**src/rtl/mem_port_arbiter_if.sv**
```systemverilog
// Signal bundle between the IF/MEM/DBG requesters, the memory port arbiter
// and the single-port 1024 x 32 RAM of the MIPS32 pipeline.
interface mem_port_arbiter_if #(
   parameter int AW = 10,
   parameter int DW = 32,
   parameter int CW = 16
);
   logic          halted;

   logic          if_req;
   logic [AW-1:0] if_addr;
   logic          if_gnt;
   logic          if_rvalid;

   logic          mem_req;
   logic          mem_we;
   logic [AW-1:0] mem_addr;
   logic [DW-1:0] mem_wdata;
   logic          mem_gnt;
   logic          mem_rvalid;

   logic          dbg_req;
   logic          dbg_we;
   logic [AW-1:0] dbg_addr;
   logic [DW-1:0] dbg_wdata;
   logic          dbg_gnt;
   logic          dbg_rvalid;

   logic [DW-1:0] rdata;

   logic          ram_en;
   logic          ram_we;
   logic [AW-1:0] ram_addr;
   logic [DW-1:0] ram_wdata;
   logic [DW-1:0] ram_rdata;

   logic [CW-1:0] conflict_cnt;

   modport slave (
      input  halted,
      input  if_req, if_addr,
      input  mem_req, mem_we, mem_addr, mem_wdata,
      input  dbg_req, dbg_we, dbg_addr, dbg_wdata,
      input  ram_rdata,
      output if_gnt, if_rvalid,
      output mem_gnt, mem_rvalid,
      output dbg_gnt, dbg_rvalid,
      output rdata,
      output ram_en, ram_we, ram_addr, ram_wdata,
      output conflict_cnt
   );

   modport master (
      output halted,
      output if_req, if_addr,
      output mem_req, mem_we, mem_addr, mem_wdata,
      output dbg_req, dbg_we, dbg_addr, dbg_wdata,
      output ram_rdata,
      input  if_gnt, if_rvalid,
      input  mem_gnt, mem_rvalid,
      input  dbg_gnt, dbg_rvalid,
      input  rdata,
      input  ram_en, ram_we, ram_addr, ram_wdata,
      input  conflict_cnt
   );
endinterface

```
**src/rtl/mem_port_arbiter.sv**
```systemverilog
// Three-way arbiter for the shared single-port instruction/data memory:
// MEM > IF > DBG with starvation promotion, halt gating and a conflict counter.
module mem_port_arbiter #(
   parameter int AW           = 10,
   parameter int DW           = 32,
   parameter int STARVE_LIMIT = 4,
   parameter int CW           = 16
) (
   input  logic              clk1,
   input  logic              rst_n,
   mem_port_arbiter_if.slave bus
);

   localparam logic [3:0]    LP_LIMIT   = 4'(STARVE_LIMIT);
   localparam logic [CW-1:0] LP_CNT_MAX = {CW{1'b1}};
   localparam logic [CW-1:0] LP_CNT_ONE = {{(CW-1){1'b0}}, 1'b1};

   // Vector bit order everywhere: [0] = MEM, [1] = IF, [2] = DBG (base priority order).
   function automatic logic [2:0] pick_first(input logic [2:0] v);
      logic [2:0] r;
      if (v[0]) begin
         r = 3'b001;
      end else if (v[1]) begin
         r = 3'b010;
      end else if (v[2]) begin
         r = 3'b100;
      end else begin
         r = 3'b000;
      end
      return r;
   endfunction

   function automatic logic two_or_more(input logic [2:0] v);
      return (v[0] & v[1]) | (v[0] & v[2]) | (v[1] & v[2]);
   endfunction

   function automatic logic [3:0] wait_next(input logic [3:0] cur, input logic elig,
                                            input logic gnt);
      logic [3:0] n;
      if (!elig || gnt) begin
         n = 4'd0;
      end else if (cur >= LP_LIMIT) begin
         n = LP_LIMIT;
      end else begin
         n = cur + 4'd1;
      end
      return n;
   endfunction

   logic [2:0]    w_elig;
   logic [2:0]    w_starved;
   logic [2:0]    w_gnt;
   logic [2:0]    w_rd_gnt;
   logic          w_conflict;
   logic          w_ram_we;
   logic [AW-1:0] w_ram_addr;
   logic [DW-1:0] w_ram_wdata;

   logic [3:0]    r_wait_mem;
   logic [3:0]    r_wait_if;
   logic [3:0]    r_wait_dbg;
   logic [2:0]    r_rd_owner;
   logic [CW-1:0] r_conflict_cnt;

   // Eligibility, starvation detection and the single-winner grant.
   always_comb begin
      w_elig    = {bus.dbg_req, bus.if_req & ~bus.halted, bus.mem_req};
      w_starved = w_elig & {r_wait_dbg == LP_LIMIT, r_wait_if == LP_LIMIT,
                            r_wait_mem == LP_LIMIT};
      if (!rst_n) begin
         w_gnt = 3'b000;
      end else if (|w_starved) begin
         w_gnt = pick_first(w_starved);
      end else begin
         w_gnt = pick_first(w_elig);
      end
      w_conflict = two_or_more(w_elig);
      w_rd_gnt   = w_gnt & {~bus.dbg_we, 1'b1, ~bus.mem_we};
   end

   // RAM command mux: winner's access goes out in the grant cycle.
   always_comb begin
      w_ram_we    = 1'b0;
      w_ram_addr  = {AW{1'b0}};
      w_ram_wdata = {DW{1'b0}};
      case (w_gnt)
         3'b001: begin
            w_ram_we    = bus.mem_we;
            w_ram_addr  = bus.mem_addr;
            w_ram_wdata = bus.mem_wdata;
         end
         3'b010: begin
            w_ram_addr  = bus.if_addr;
         end
         3'b100: begin
            w_ram_we    = bus.dbg_we;
            w_ram_addr  = bus.dbg_addr;
            w_ram_wdata = bus.dbg_wdata;
         end
         default: begin
            w_ram_we    = 1'b0;
            w_ram_addr  = {AW{1'b0}};
            w_ram_wdata = {DW{1'b0}};
         end
      endcase
   end

   // Per-port wait counters; IF drops to 0 while halted since it is then ineligible.
   always_ff @(posedge clk1 or negedge rst_n) begin
      if (!rst_n) begin
         r_wait_mem <= 4'd0;
         r_wait_if  <= 4'd0;
         r_wait_dbg <= 4'd0;
      end else begin
         r_wait_mem <= wait_next(r_wait_mem, w_elig[0], w_gnt[0]);
         r_wait_if  <= wait_next(r_wait_if,  w_elig[1], w_gnt[1]);
         r_wait_dbg <= wait_next(r_wait_dbg, w_elig[2], w_gnt[2]);
      end
   end

   // Owner of the read whose data returns next cycle; reset drops it.
   always_ff @(posedge clk1 or negedge rst_n) begin
      if (!rst_n) begin
         r_rd_owner <= 3'b000;
      end else begin
         r_rd_owner <= w_rd_gnt;
      end
   end

   // Saturating count of cycles with two or more eligible requesters.
   always_ff @(posedge clk1 or negedge rst_n) begin
      if (!rst_n) begin
         r_conflict_cnt <= {CW{1'b0}};
      end else if (w_conflict && (r_conflict_cnt != LP_CNT_MAX)) begin
         r_conflict_cnt <= r_conflict_cnt + LP_CNT_ONE;
      end else begin
         r_conflict_cnt <= r_conflict_cnt;
      end
   end

   assign bus.mem_gnt      = w_gnt[0];
   assign bus.if_gnt       = w_gnt[1];
   assign bus.dbg_gnt      = w_gnt[2];
   assign bus.mem_rvalid   = r_rd_owner[0];
   assign bus.if_rvalid    = r_rd_owner[1];
   assign bus.dbg_rvalid   = r_rd_owner[2];
   assign bus.rdata        = (|r_rd_owner) ? bus.ram_rdata : {DW{1'b0}};
   assign bus.ram_en       = |w_gnt;
   assign bus.ram_we       = w_ram_we;
   assign bus.ram_addr     = w_ram_addr;
   assign bus.ram_wdata    = w_ram_wdata;
   assign bus.conflict_cnt = r_conflict_cnt;

endmodule

```
**src/flat_wrapper.sv**
```systemverilog
// flat-port wrapper written by rule: the top's interface ports become plain ports
module mem_port_arbiter_flat 
#(
   parameter int AW           = 10,
   parameter int DW           = 32,
   parameter int STARVE_LIMIT = 4,
   parameter int CW           = 16
)
  (clk1, rst_n, bus_halted, bus_if_req, bus_if_addr, bus_mem_req, bus_mem_we, bus_mem_addr, bus_mem_wdata, bus_dbg_req, bus_dbg_we, bus_dbg_addr, bus_dbg_wdata, bus_ram_rdata, bus_if_gnt, bus_if_rvalid, bus_mem_gnt, bus_mem_rvalid, bus_dbg_gnt, bus_dbg_rvalid, bus_rdata, bus_ram_en, bus_ram_we, bus_ram_addr, bus_ram_wdata, bus_conflict_cnt);
  mem_port_arbiter_if #(.AW(AW), .DW(DW), .CW(CW)) bus_i ();
  input  logic clk1;
  input  logic rst_n;
  input wire logic [$bits(bus_i.halted)-1:0] bus_halted;
  input wire logic [$bits(bus_i.if_req)-1:0] bus_if_req;
  input wire logic [$bits(bus_i.if_addr)-1:0] bus_if_addr;
  input wire logic [$bits(bus_i.mem_req)-1:0] bus_mem_req;
  input wire logic [$bits(bus_i.mem_we)-1:0] bus_mem_we;
  input wire logic [$bits(bus_i.mem_addr)-1:0] bus_mem_addr;
  input wire logic [$bits(bus_i.mem_wdata)-1:0] bus_mem_wdata;
  input wire logic [$bits(bus_i.dbg_req)-1:0] bus_dbg_req;
  input wire logic [$bits(bus_i.dbg_we)-1:0] bus_dbg_we;
  input wire logic [$bits(bus_i.dbg_addr)-1:0] bus_dbg_addr;
  input wire logic [$bits(bus_i.dbg_wdata)-1:0] bus_dbg_wdata;
  input wire logic [$bits(bus_i.ram_rdata)-1:0] bus_ram_rdata;
  output wire logic [$bits(bus_i.if_gnt)-1:0] bus_if_gnt;
  output wire logic [$bits(bus_i.if_rvalid)-1:0] bus_if_rvalid;
  output wire logic [$bits(bus_i.mem_gnt)-1:0] bus_mem_gnt;
  output wire logic [$bits(bus_i.mem_rvalid)-1:0] bus_mem_rvalid;
  output wire logic [$bits(bus_i.dbg_gnt)-1:0] bus_dbg_gnt;
  output wire logic [$bits(bus_i.dbg_rvalid)-1:0] bus_dbg_rvalid;
  output wire logic [$bits(bus_i.rdata)-1:0] bus_rdata;
  output wire logic [$bits(bus_i.ram_en)-1:0] bus_ram_en;
  output wire logic [$bits(bus_i.ram_we)-1:0] bus_ram_we;
  output wire logic [$bits(bus_i.ram_addr)-1:0] bus_ram_addr;
  output wire logic [$bits(bus_i.ram_wdata)-1:0] bus_ram_wdata;
  output wire logic [$bits(bus_i.conflict_cnt)-1:0] bus_conflict_cnt;
  assign bus_i.halted = bus_halted;
  assign bus_i.if_req = bus_if_req;
  assign bus_i.if_addr = bus_if_addr;
  assign bus_i.mem_req = bus_mem_req;
  assign bus_i.mem_we = bus_mem_we;
  assign bus_i.mem_addr = bus_mem_addr;
  assign bus_i.mem_wdata = bus_mem_wdata;
  assign bus_i.dbg_req = bus_dbg_req;
  assign bus_i.dbg_we = bus_dbg_we;
  assign bus_i.dbg_addr = bus_dbg_addr;
  assign bus_i.dbg_wdata = bus_dbg_wdata;
  assign bus_i.ram_rdata = bus_ram_rdata;
  assign bus_if_gnt = bus_i.if_gnt;
  assign bus_if_rvalid = bus_i.if_rvalid;
  assign bus_mem_gnt = bus_i.mem_gnt;
  assign bus_mem_rvalid = bus_i.mem_rvalid;
  assign bus_dbg_gnt = bus_i.dbg_gnt;
  assign bus_dbg_rvalid = bus_i.dbg_rvalid;
  assign bus_rdata = bus_i.rdata;
  assign bus_ram_en = bus_i.ram_en;
  assign bus_ram_we = bus_i.ram_we;
  assign bus_ram_addr = bus_i.ram_addr;
  assign bus_ram_wdata = bus_i.ram_wdata;
  assign bus_conflict_cnt = bus_i.conflict_cnt;
  mem_port_arbiter #(.AW(AW), .DW(DW), .STARVE_LIMIT(STARVE_LIMIT), .CW(CW)) u_core (.clk1(clk1), .rst_n(rst_n), .bus(bus_i));
endmodule
```
**config.mk**
```make
export PLATFORM = asap7
export DESIGN_NAME = mem_port_arbiter_flat
export DESIGN_NICKNAME = d
export VERILOG_FILES = /design/src/rtl/mem_port_arbiter_if.sv /design/src/rtl/mem_port_arbiter.sv /design/src/flat_wrapper.sv
export SDC_FILE = /design/constraint.sdc
export NUM_CORES = 1
export LEC_CHECK = 0
export BUFFER_PORTS_ARGS = -buffer_cell BUFx2_ASAP7_75t_R
export CORE_UTILIZATION = 30
export CORNER = BC
export DETAILED_ROUTE_END_ITERATION = 12
export PLACE_DENSITY = 0.65
export SLEW_MARGIN = 20
export SYNTH_ARGS = -nofsm -noshare
export SYNTH_HDL_FRONTEND = slang
export SYNTH_SLANG_ARGS = --single-unit
```
**constraint.sdc**
```tcl
# times in ps, capacitances in fF
create_clock -name clk1 -period 520 [get_ports clk1]
set_clock_uncertainty 20 [all_clocks]
set_input_delay 104 -clock clk1 [delete_from_list [all_inputs] [get_ports clk1]]
set_output_delay 104 -clock clk1 [all_outputs]
set_load 3 [all_outputs]
```
; Yosys cells after proc, flatten, opt, wreduce, memory -nomap -nowiden
; Index checks and enable logic that the tools add are counted.
[word_totals]
word_cells = 58
reg_bits = 31
[classes]
order_cmp = 3
n_addsub = 4
eq_ne = 7
n_reduce_logical = 10
n_mux = 18
n_bitwise = 11
[ops]
columns = op, n
row1 = 32-bit case mux with 2 select lines, 1
row2 = 32-bit 2-to-1 mux, 1
row3 = 10-bit case mux with 3 select lines, 1
row4 = 3-bit 2-to-1 mux, 8
row5 = 4-bit 2-to-1 mux, 6
row6 = "16-bit by 1-bit adder with 16-bit output, second input constant", 1
row7 = "16-bit != test, second input constant", 1
row8 = "4-bit by 1-bit adder with 4-bit output, second input constant", 3
row9 = "4-bit by 3-bit == test with 1-bit output, second input constant", 3
row10 = "4-bit by 3-bit greater-or-equal comparator with 1-bit output, second input constant", 3
row11 = 3-bit OR reduction, 3
row12 = 3-bit bitwise AND, 2
row13 = 1-bit bitwise AND, 4
row14 = "3-bit by 1-bit == test with 1-bit output, second input constant", 1
row15 = "3-bit by 2-bit == test with 1-bit output, second input constant", 1
row16 = "3-bit == test, second input constant", 1
row17 = 1-bit zero test, 3
row18 = 1-bit logical OR, 3
row19 = 1-bit inverter, 3
row20 = 1-bit OR, 2
row21 = 1-bit case mux with 2 select lines, 1
row22 = 1-bit logical AND, 1

; Logic depth before layout (Yosys ltp)
; Gate-level depths: netlist of run 1.
[depth]
depth_word = 10
depth_mapped = 8
mapped_depth_nobuf = 6

; Least setup slack after synthesis of run 1
; Ideal clock, no wire load.
[synth_timing]
path_type = input to output
from = in bus_mem_req
to = out bus_ram_addr[1]
setup_slack_ps = 139.2
stages = 7
path_buffers = 2
arrival_ps = 256.8
cell_sequence = BUFx4f AND4x1 NOR2x1 NAND2x1 INVx1 BUFx3 AO222x2
[synth_via]
elab_chain_cells = 6
word_cells_on_any_way = 10
classes_between = eq/ne (3) / mux (5) / bitwise (1) / reduce/logical (1)
[synth_rtl]
columns = element, line
row1 = start: declaration, flat_wrapper.sv:16  ; input wire logic [$bits(bus_i.mem_req)-1:0] bus_mem_req;
row2 = 3-bit bitwise AND, mem_port_arbiter.sv:68  ; w_starved = w_elig & {r_wait_dbg == LP_LIMIT, r_wait_if == LP_LIMIT,
row3 = 3-bit OR reduction or 3-bit 2-to-1 mux (tied branches), "mem_port_arbiter.sv:72, mem_port_arbiter.sv:21"
row4 = 3-bit 2-to-1 mux (*), mem_port_arbiter.sv:72  ; end else if (|w_starved) begin
row5 = 3-bit 2-to-1 mux (*), mem_port_arbiter.sv:70  ; if (!rst_n) begin
row6 = net bus_if_gnt, flat_wrapper.sv:25  ; output wire logic [$bits(bus_i.if_gnt)-1:0] bus_if_gnt;
row7 = 3-bit == test (tied with other cells), mem_port_arbiter.sv:86  ; case (w_gnt)
row8 = 10-bit case mux with 3 select lines (*), mem_port_arbiter.sv:86
row9 = end: declaration, flat_wrapper.sv:34  ; output wire logic [$bits(bus_i.ram_addr)-1:0] bus_ram_addr;
; The timed path passes the listed nets; every way through them passes the cells marked *.

; Worst setup path in the final report of run 1
[layout_timing]
from = in bus_mem_req
to = out bus_ram_addr[5]
[layout_via]
elab_chain_cells = 6
word_cells_on_any_way = 10
classes_between = eq/ne (3) / mux (5) / bitwise (1) / reduce/logical (1)
[layout_rtl]
columns = element, line
row1 = 3-bit bitwise AND, mem_port_arbiter.sv:68
row2 = 3-bit OR reduction or 3-bit 2-to-1 mux (tied branches), "mem_port_arbiter.sv:72, mem_port_arbiter.sv:21"
row3 = 3-bit 2-to-1 mux (*), mem_port_arbiter.sv:72
row4 = 3-bit 2-to-1 mux (*), mem_port_arbiter.sv:70
row5 = 3-bit == test (tied with other cells), mem_port_arbiter.sv:86
row6 = 10-bit case mux with 3 select lines (*), mem_port_arbiter.sv:86
; Mark *: on every way between the ends. The rest lies on a longest branch, timed or not.

==> flow_summary.yaml, run 1 <==
power:
  swShare_pct: 40.1
  p_int_uw: 210
  p_per_area_nw_per_um2: 6940
  power_frac_comb_pct: 52.9
  p_clk_share_pct: 11.5
  seqPwrFrac_pct: 35.6
  leakagePower_nw: 28.5
  ir_drop_v: 0.00325
  power_uw: 351
  switching_power_uw: 141
logic_synthesis:
  yosys.area_share.adder_pct: 0
  synth_xor_area_share_pct: 5.13
  synth_seq_area_share_pct: 34.0
  yosysWarnings: 1
  ys_async_sr_fraction_pct: 100
  yosys.area.top_type: "DFFASRHQNx1"
  synth_flop_cell: "DFFASRHQNx1"
  ys_ff_latch: 28
  netlist_area_um2: 31.2
  syn_avg_cell_area_um2: 0.131
  synth_compound_area_share_pct: 25.2
  yosys-top-cells-area: "DFFASRHQNx1, AO32x1, AND2x2"
  synth-simple-area-share_pct: 26.3
  synth_comb_area_leader: "simple AND/OR/NAND/NOR gates"
  synthCells: 238
  netlist.area_leader.share_pct: 34.0
  synth.distinct_cells: 30
  synth_commonest_cells: "AND2x2, AO32x1, INVx1"
layout:
  syn_to_final_growth_pct: 61.9
  fin_nets: 621
  register_area_um2: 10.6
  final_util_pct: 49.9
  multi_input_area_um2: 17.7
  drive_gt1_share_pct: 62.6
  nFillCells: 564
  diodes: 0
timing:
  fin_crit_sh_pct: 86.1
  final-hold-violation-count: 0
  period_minus_slack_ps: 448
  slew_violations: 0
  setup_viol: 0
  hold_ws_ps: 23.8
  fmax_ghz: 2.23
  worst_slew_pin_slew_ps: 136
  relSlewSlack_pct: 57.6
  rsz0062_at_grt: "false"
  setup_tns_ps: 0
clocking:
  cts_made_buffers: 3
  cts_tree: "built"
  clkSinkCount: 28
  cts_resized: 0
  cts_hold_buf: 0
  cts-root-buf: "BUFx2"
  cts_max_path_buffers: 2
  clk_pin_slew_ps: 34
  post-cts-setup-buffers: 0
  worstSkewPairLatency_ps: 39
  h-tree-depth: 1
critical_path:
  startpoint: "bus_mem_req"
  reg2reg_to: "u_core.bus.conflict_cnt[14]"
  ff2ff_path_depth: 5
  crit_arrival_ps: 324
  required_ps: 396
  worstSetupPathType: "primary input to primary output"
  rrSetupSlack_ps: 293
  regToRegStartpoint: "u_core.bus.conflict_cnt[3]"
  worstSetupStartpointType: "primary input"
  critPathCaptureType: "primary output"
  cp_max_fo: 34
placement:
  io_buffers: 231
  gp_congestion: 0.606
  detailed_place_hpwl_um: 974
grt:
  grt.overflow.total: 0
  grt_pass1_wl_um: 1710
  grt_util_all_layers_pct: 8.72
  grt_max_degree: 46
  first_global_vias: 3448
worst_hold_path:
  min_path_type: "register to register"
  whs_endpoint: "u_core.bus.conflict_cnt[4]"
  whs_path_depth: 1
  min_from: "u_core.bus.conflict_cnt[4]"
routing:
  drc: 0
  m3WireLength_um: 468
  avgRoutedWirePerCell_um: 2.00
  wl_m2_um: 387
  vias_per_cell: 6.44
  drt.antenna.violating_nets: 0
  m4_length_um: 164
  wl_um: 1120
  first_pass_iters: 4
  drtIter0Drc: 102
  vias: 3609
outcome:
  status: "complete, no violations"
floorplan:
  num_rows: 37
  fp.dieW_um: 12.2
  die_h_um: 12.2
  start_util_pct: 30.8
  dieArea_um2: 149
  pin_count: 232
  fp.coreArea_um2: 101
job:
  drv_cap: 0
==> critical path, stage by stage <==
cell     delay, ps
BUFx2           21
INVx1            8
OA211x2         26
OA21x2          41
NAND2x2         25
INVx1           33
AO222x2         41
BUFx2           18
==> metrics by stage <==
stage | instances | instance area (µm²) | setup slack (ps)
final | 560 | 50.6 | 72.3
after floorplan | 265 | 32.4 | 139
after detailed placement | 556 | 50.2 | 72.9
after global routing | 560 | 50.6 | 62.0
after CTS | 560 | 50.6 | 72.5
after global placement | 556 | 50.2 | 75.9
==> flip-flops by register name, summed over array words and instances (netlist names) <==
register	count
u_core.r_rd_owner	3
u_core.bus.conflict_cnt	16
u_core.r_wait_mem	3
u_core.r_wait_if	3
u_core.r_wait_dbg	3
==> area by class of cell <==
type | instances | area share, %
well taps | 74 | 4.27
repair buffers | 233 | 33.6
inverters | 33 | 2.94
clock buffers | 4 | 0.778
tie cells | 28 | 2.42
multi-input cells | 160 | 35.0
flip-flops and latches | 28 | 21.0
==> power by group through the flow <==
stage | combinational (mW) | sequential, mW | clock (mW)
after floorplan | 0.120 | 0.124 | 0
after global placement | 0.185 | 0.127 | 0
after detailed placement | 0.186 | 0.128 | 0
after CTS | 0.187 | 0.125 | 0.0417
after global routing | 0.194 | 0.128 | 0.0436
final | 0.186 | 0.125 | 0.0405
==> cell usage in the layout, fill, tap and decap left out, drive strengths merged <==
master,synthesis,final
AND2,34,34
AND3,6,6
AND4,11,11
AO21,1,1
AO22,1,1
AO222,10,10
AO32,34,34
AOI21,4,4
AOI22,1,1
BUF,16,237
DFFASRHQN,28,28
INV,33,33
NAND2,7,7
NAND3,1,1
NOR2,6,6
OA21,5,5
OA211,2,2
OAI21,5,5
OR2,3,3
OR3,10,10
OR4,6,6
OR5,3,3
TIEHI,1,28
XNOR2,7,7
XOR2,3,3
==> routing by layer <==
layer	GRT usage, %	share of wire (%)
M2	18.0	34
M3	15.2	42
M4	5.61	15
M5	4.64	9.1
M6	0	0
M7	0	0
==> kinds of logic (layout without fill, tap and decap cells) <==
family	after synthesis	count (layout)
other	1	28
AOI/OAI and AO/OA	63	63
buffers and inverters	49	270
and+or+nand+nor	87	87
xor gates and xnor gates	10	10
DFF	28	28
==> how the worst max path moves through the flow <==
stage / cells after the start / end / slack [ps]
floorplan: 7 / bus_ram_addr[1] / 139
global placement: 8 / bus_ram_addr[6] / 76
detailed placement: 8 / bus_ram_addr[5] / 73
CTS: 8 / bus_ram_addr[5] / 72
global route: 8 / bus_ram_addr[5] / 62
finish: 8 / bus_ram_addr[5] / 72
(Power assumes the default switching activity.)
==> inputs of run 2 (changes only) <==
--- a/config.mk
+++ b/config.mk
@@ -6,10 +6,10 @@
 export NUM_CORES = 1
 export LEC_CHECK = 0
 export BUFFER_PORTS_ARGS = -buffer_cell BUFx2_ASAP7_75t_R
-export CORE_UTILIZATION = 30
+export CORE_UTILIZATION = 42
 export CORNER = BC
 export DETAILED_ROUTE_END_ITERATION = 12
-export PLACE_DENSITY = 0.65
+export PLACE_DENSITY = 0.86
 export SLEW_MARGIN = 20
 export SYNTH_ARGS = -nofsm -noshare
 export SYNTH_HDL_FRONTEND = slang
==> flow_summary.yaml, run 2 (synthesis gave the netlist of run 1 again) <==
clocking:
  clkSinkCount: 28
  cts_max_path_buffers: 2
  post-cts-setup-buffers: 0
  h-tree-depth: 1
  cts_resized: 0
  clk_pin_slew_ps: 33
  cts_tree: "built"
  cts_made_buffers: 3
  cts-root-buf: "BUFx2"
  worstSkewPairLatency_ps: 38
  cts_hold_buf: 0
worst_hold_path:
  min_from: "u_core.bus.conflict_cnt[4]"
  whs_endpoint: "u_core.bus.conflict_cnt[4]"
  min_path_type: "register to register"
  whs_path_depth: 1
power:
  power_frac_comb_pct: 52.9
  p_int_uw: 210
  leakagePower_nw: 28.5
  swShare_pct: 40.3
  seqPwrFrac_pct: 35.5
  ir_drop_v: 0.00208
  p_per_area_nw_per_um2: 7020
  switching_power_uw: 142
  p_clk_share_pct: 11.6
timing:
  period_minus_slack_ps: 448
  hold_ws_ps: 23.0
  rsz0062_at_grt: "false"
  final-hold-violation-count: 0
  fmax_ghz: 2.23
  setup_tns_ps: 0
  relSlewSlack_pct: 59.4
  setup_viol: 0
  slew_violations: 0
  fin_crit_sh_pct: 86.2
  worst_slew_pin_slew_ps: 130
layout:
  nFillCells: 415
  final_cells: 548
  final_util_pct: 69.9
  diodes: 0
  layout_common_cells: "BUFx2, AO32x1, AND2x2, INVx1"
  layout_commonest_cell: "BUFx2"
  stdcell_area_um2: 50.2
  register_area_um2: 10.6
  largest_reg_flops: 16
  syn_to_final_growth_pct: 60.8
  fin_nets: 621
  multi_input_area_um2: 17.7
  drive_gt1_share_pct: 62.6
floorplan:
  fp.dieW_um: 10.6
  pin_count: 232
  dieArea_um2: 113
  num_rows: 31
  fp.coreArea_um2: 71.9
  start_util_pct: 43.5
  die_h_um: 10.6
placement:
  io_buffers: 231
  detailed_place_hpwl_um: 944
  placed_area_um2: 49.8
  placedCellCount: 544
  gp_congestion: 0.625
grt:
  grt_util_all_layers_pct: 11.4
  m3_usage_pct: 19.5
  grt_pass1_wl_um: 1650
  grt_max_degree: 46
  use_m4_pct: 8.53
  grt.m2_usage_pct: 22.4
  grt.overflow.total: 0
  top_usage_layer: "M2"
  first_global_vias: 3410
critical_path:
  ff2ff_path_depth: 5
  critPathCaptureType: "primary output"
  cp_max_fo: 34
  worstSetupStartpointType: "primary input"
  worstSetupPathType: "primary input to primary output"
  rrSetupSlack_ps: 292
  startpoint: "bus_mem_req"
  crit_arrival_ps: 324
  reg2reg_to: "u_core.bus.conflict_cnt[14]"
  regToRegStartpoint: "u_core.bus.conflict_cnt[3]"
  required_ps: 396
routing:
  drc: 0
  avgRoutedWirePerCell_um: 2.00
  vias_per_cell: 6.61
  drtIter0Drc: 106
  first_pass_iters: 4
  wl_um: 1100
  drt.antenna.violating_nets: 0
  vias: 3625
job:
  drv_cap: 0
outcome:
  status: "complete, no violations"
run 2: cell counts in the layout (fill, tap and decap cells not counted):
Identical to the previous run, type by type.
run 2: how the worst max path moves through the flow:
stage	endpoint	cells past startpoint
5_1_grt	bus_ram_addr[5]	8
6_report	bus_ram_addr[4]	8
3_5_place_dp	bus_ram_addr[8]	8
3_3_place_gp	bus_ram_addr[4]	8
4_1_cts	bus_ram_addr[8]	8
2_1_floorplan	bus_ram_addr[1]	7
run 2: metal layers:
layer	wire, µm	vias up
M4	214	123
M3	433	377
M5	107	2
M7	0	-
M1	-	1355
M6	0	0
M2	343	1768
run 2: area by class of cell:
type                    count  area share (%)
clock buffers               4           0.784
inverters                  33            2.96
well taps                  62            3.60
multi-input cells         160            35.2
flip-flops and latches     28            21.1
tie cells                  28            2.44
repair buffers            233            33.9
run 2: power groups by stage:
stage / Sequential, mW / Combinational (mW) / Clock [mW]
2_1_floorplan: 0.124 / 0.120 / 0
3_3_place_gp: 0.127 / 0.184 / 0
3_5_place_dp: 0.128 / 0.186 / 0
4_1_cts: 0.125 / 0.187 / 0.0411
5_1_grt: 0.127 / 0.194 / 0.0435
6_report: 0.125 / 0.186 / 0.0408
run 2: through the flow:
stage | total power [mW] | setup slack [ps]
2_1_floorplan | 0.244 | 139
6_report | 0.352 | 71.6
3_3_place_gp | 0.311 | 78.3
5_1_grt | 0.365 | 64.7
3_5_place_dp | 0.314 | 74.4
4_1_cts | 0.353 | 74.5
run 2: critical path, stage by stage:
cell     delay, ps
BUFx2           21
INVx1            7
OA211x2         25
OA21x2          42
NAND2x2         25
INVx1           33
AO222x2         41
BUFx2           17
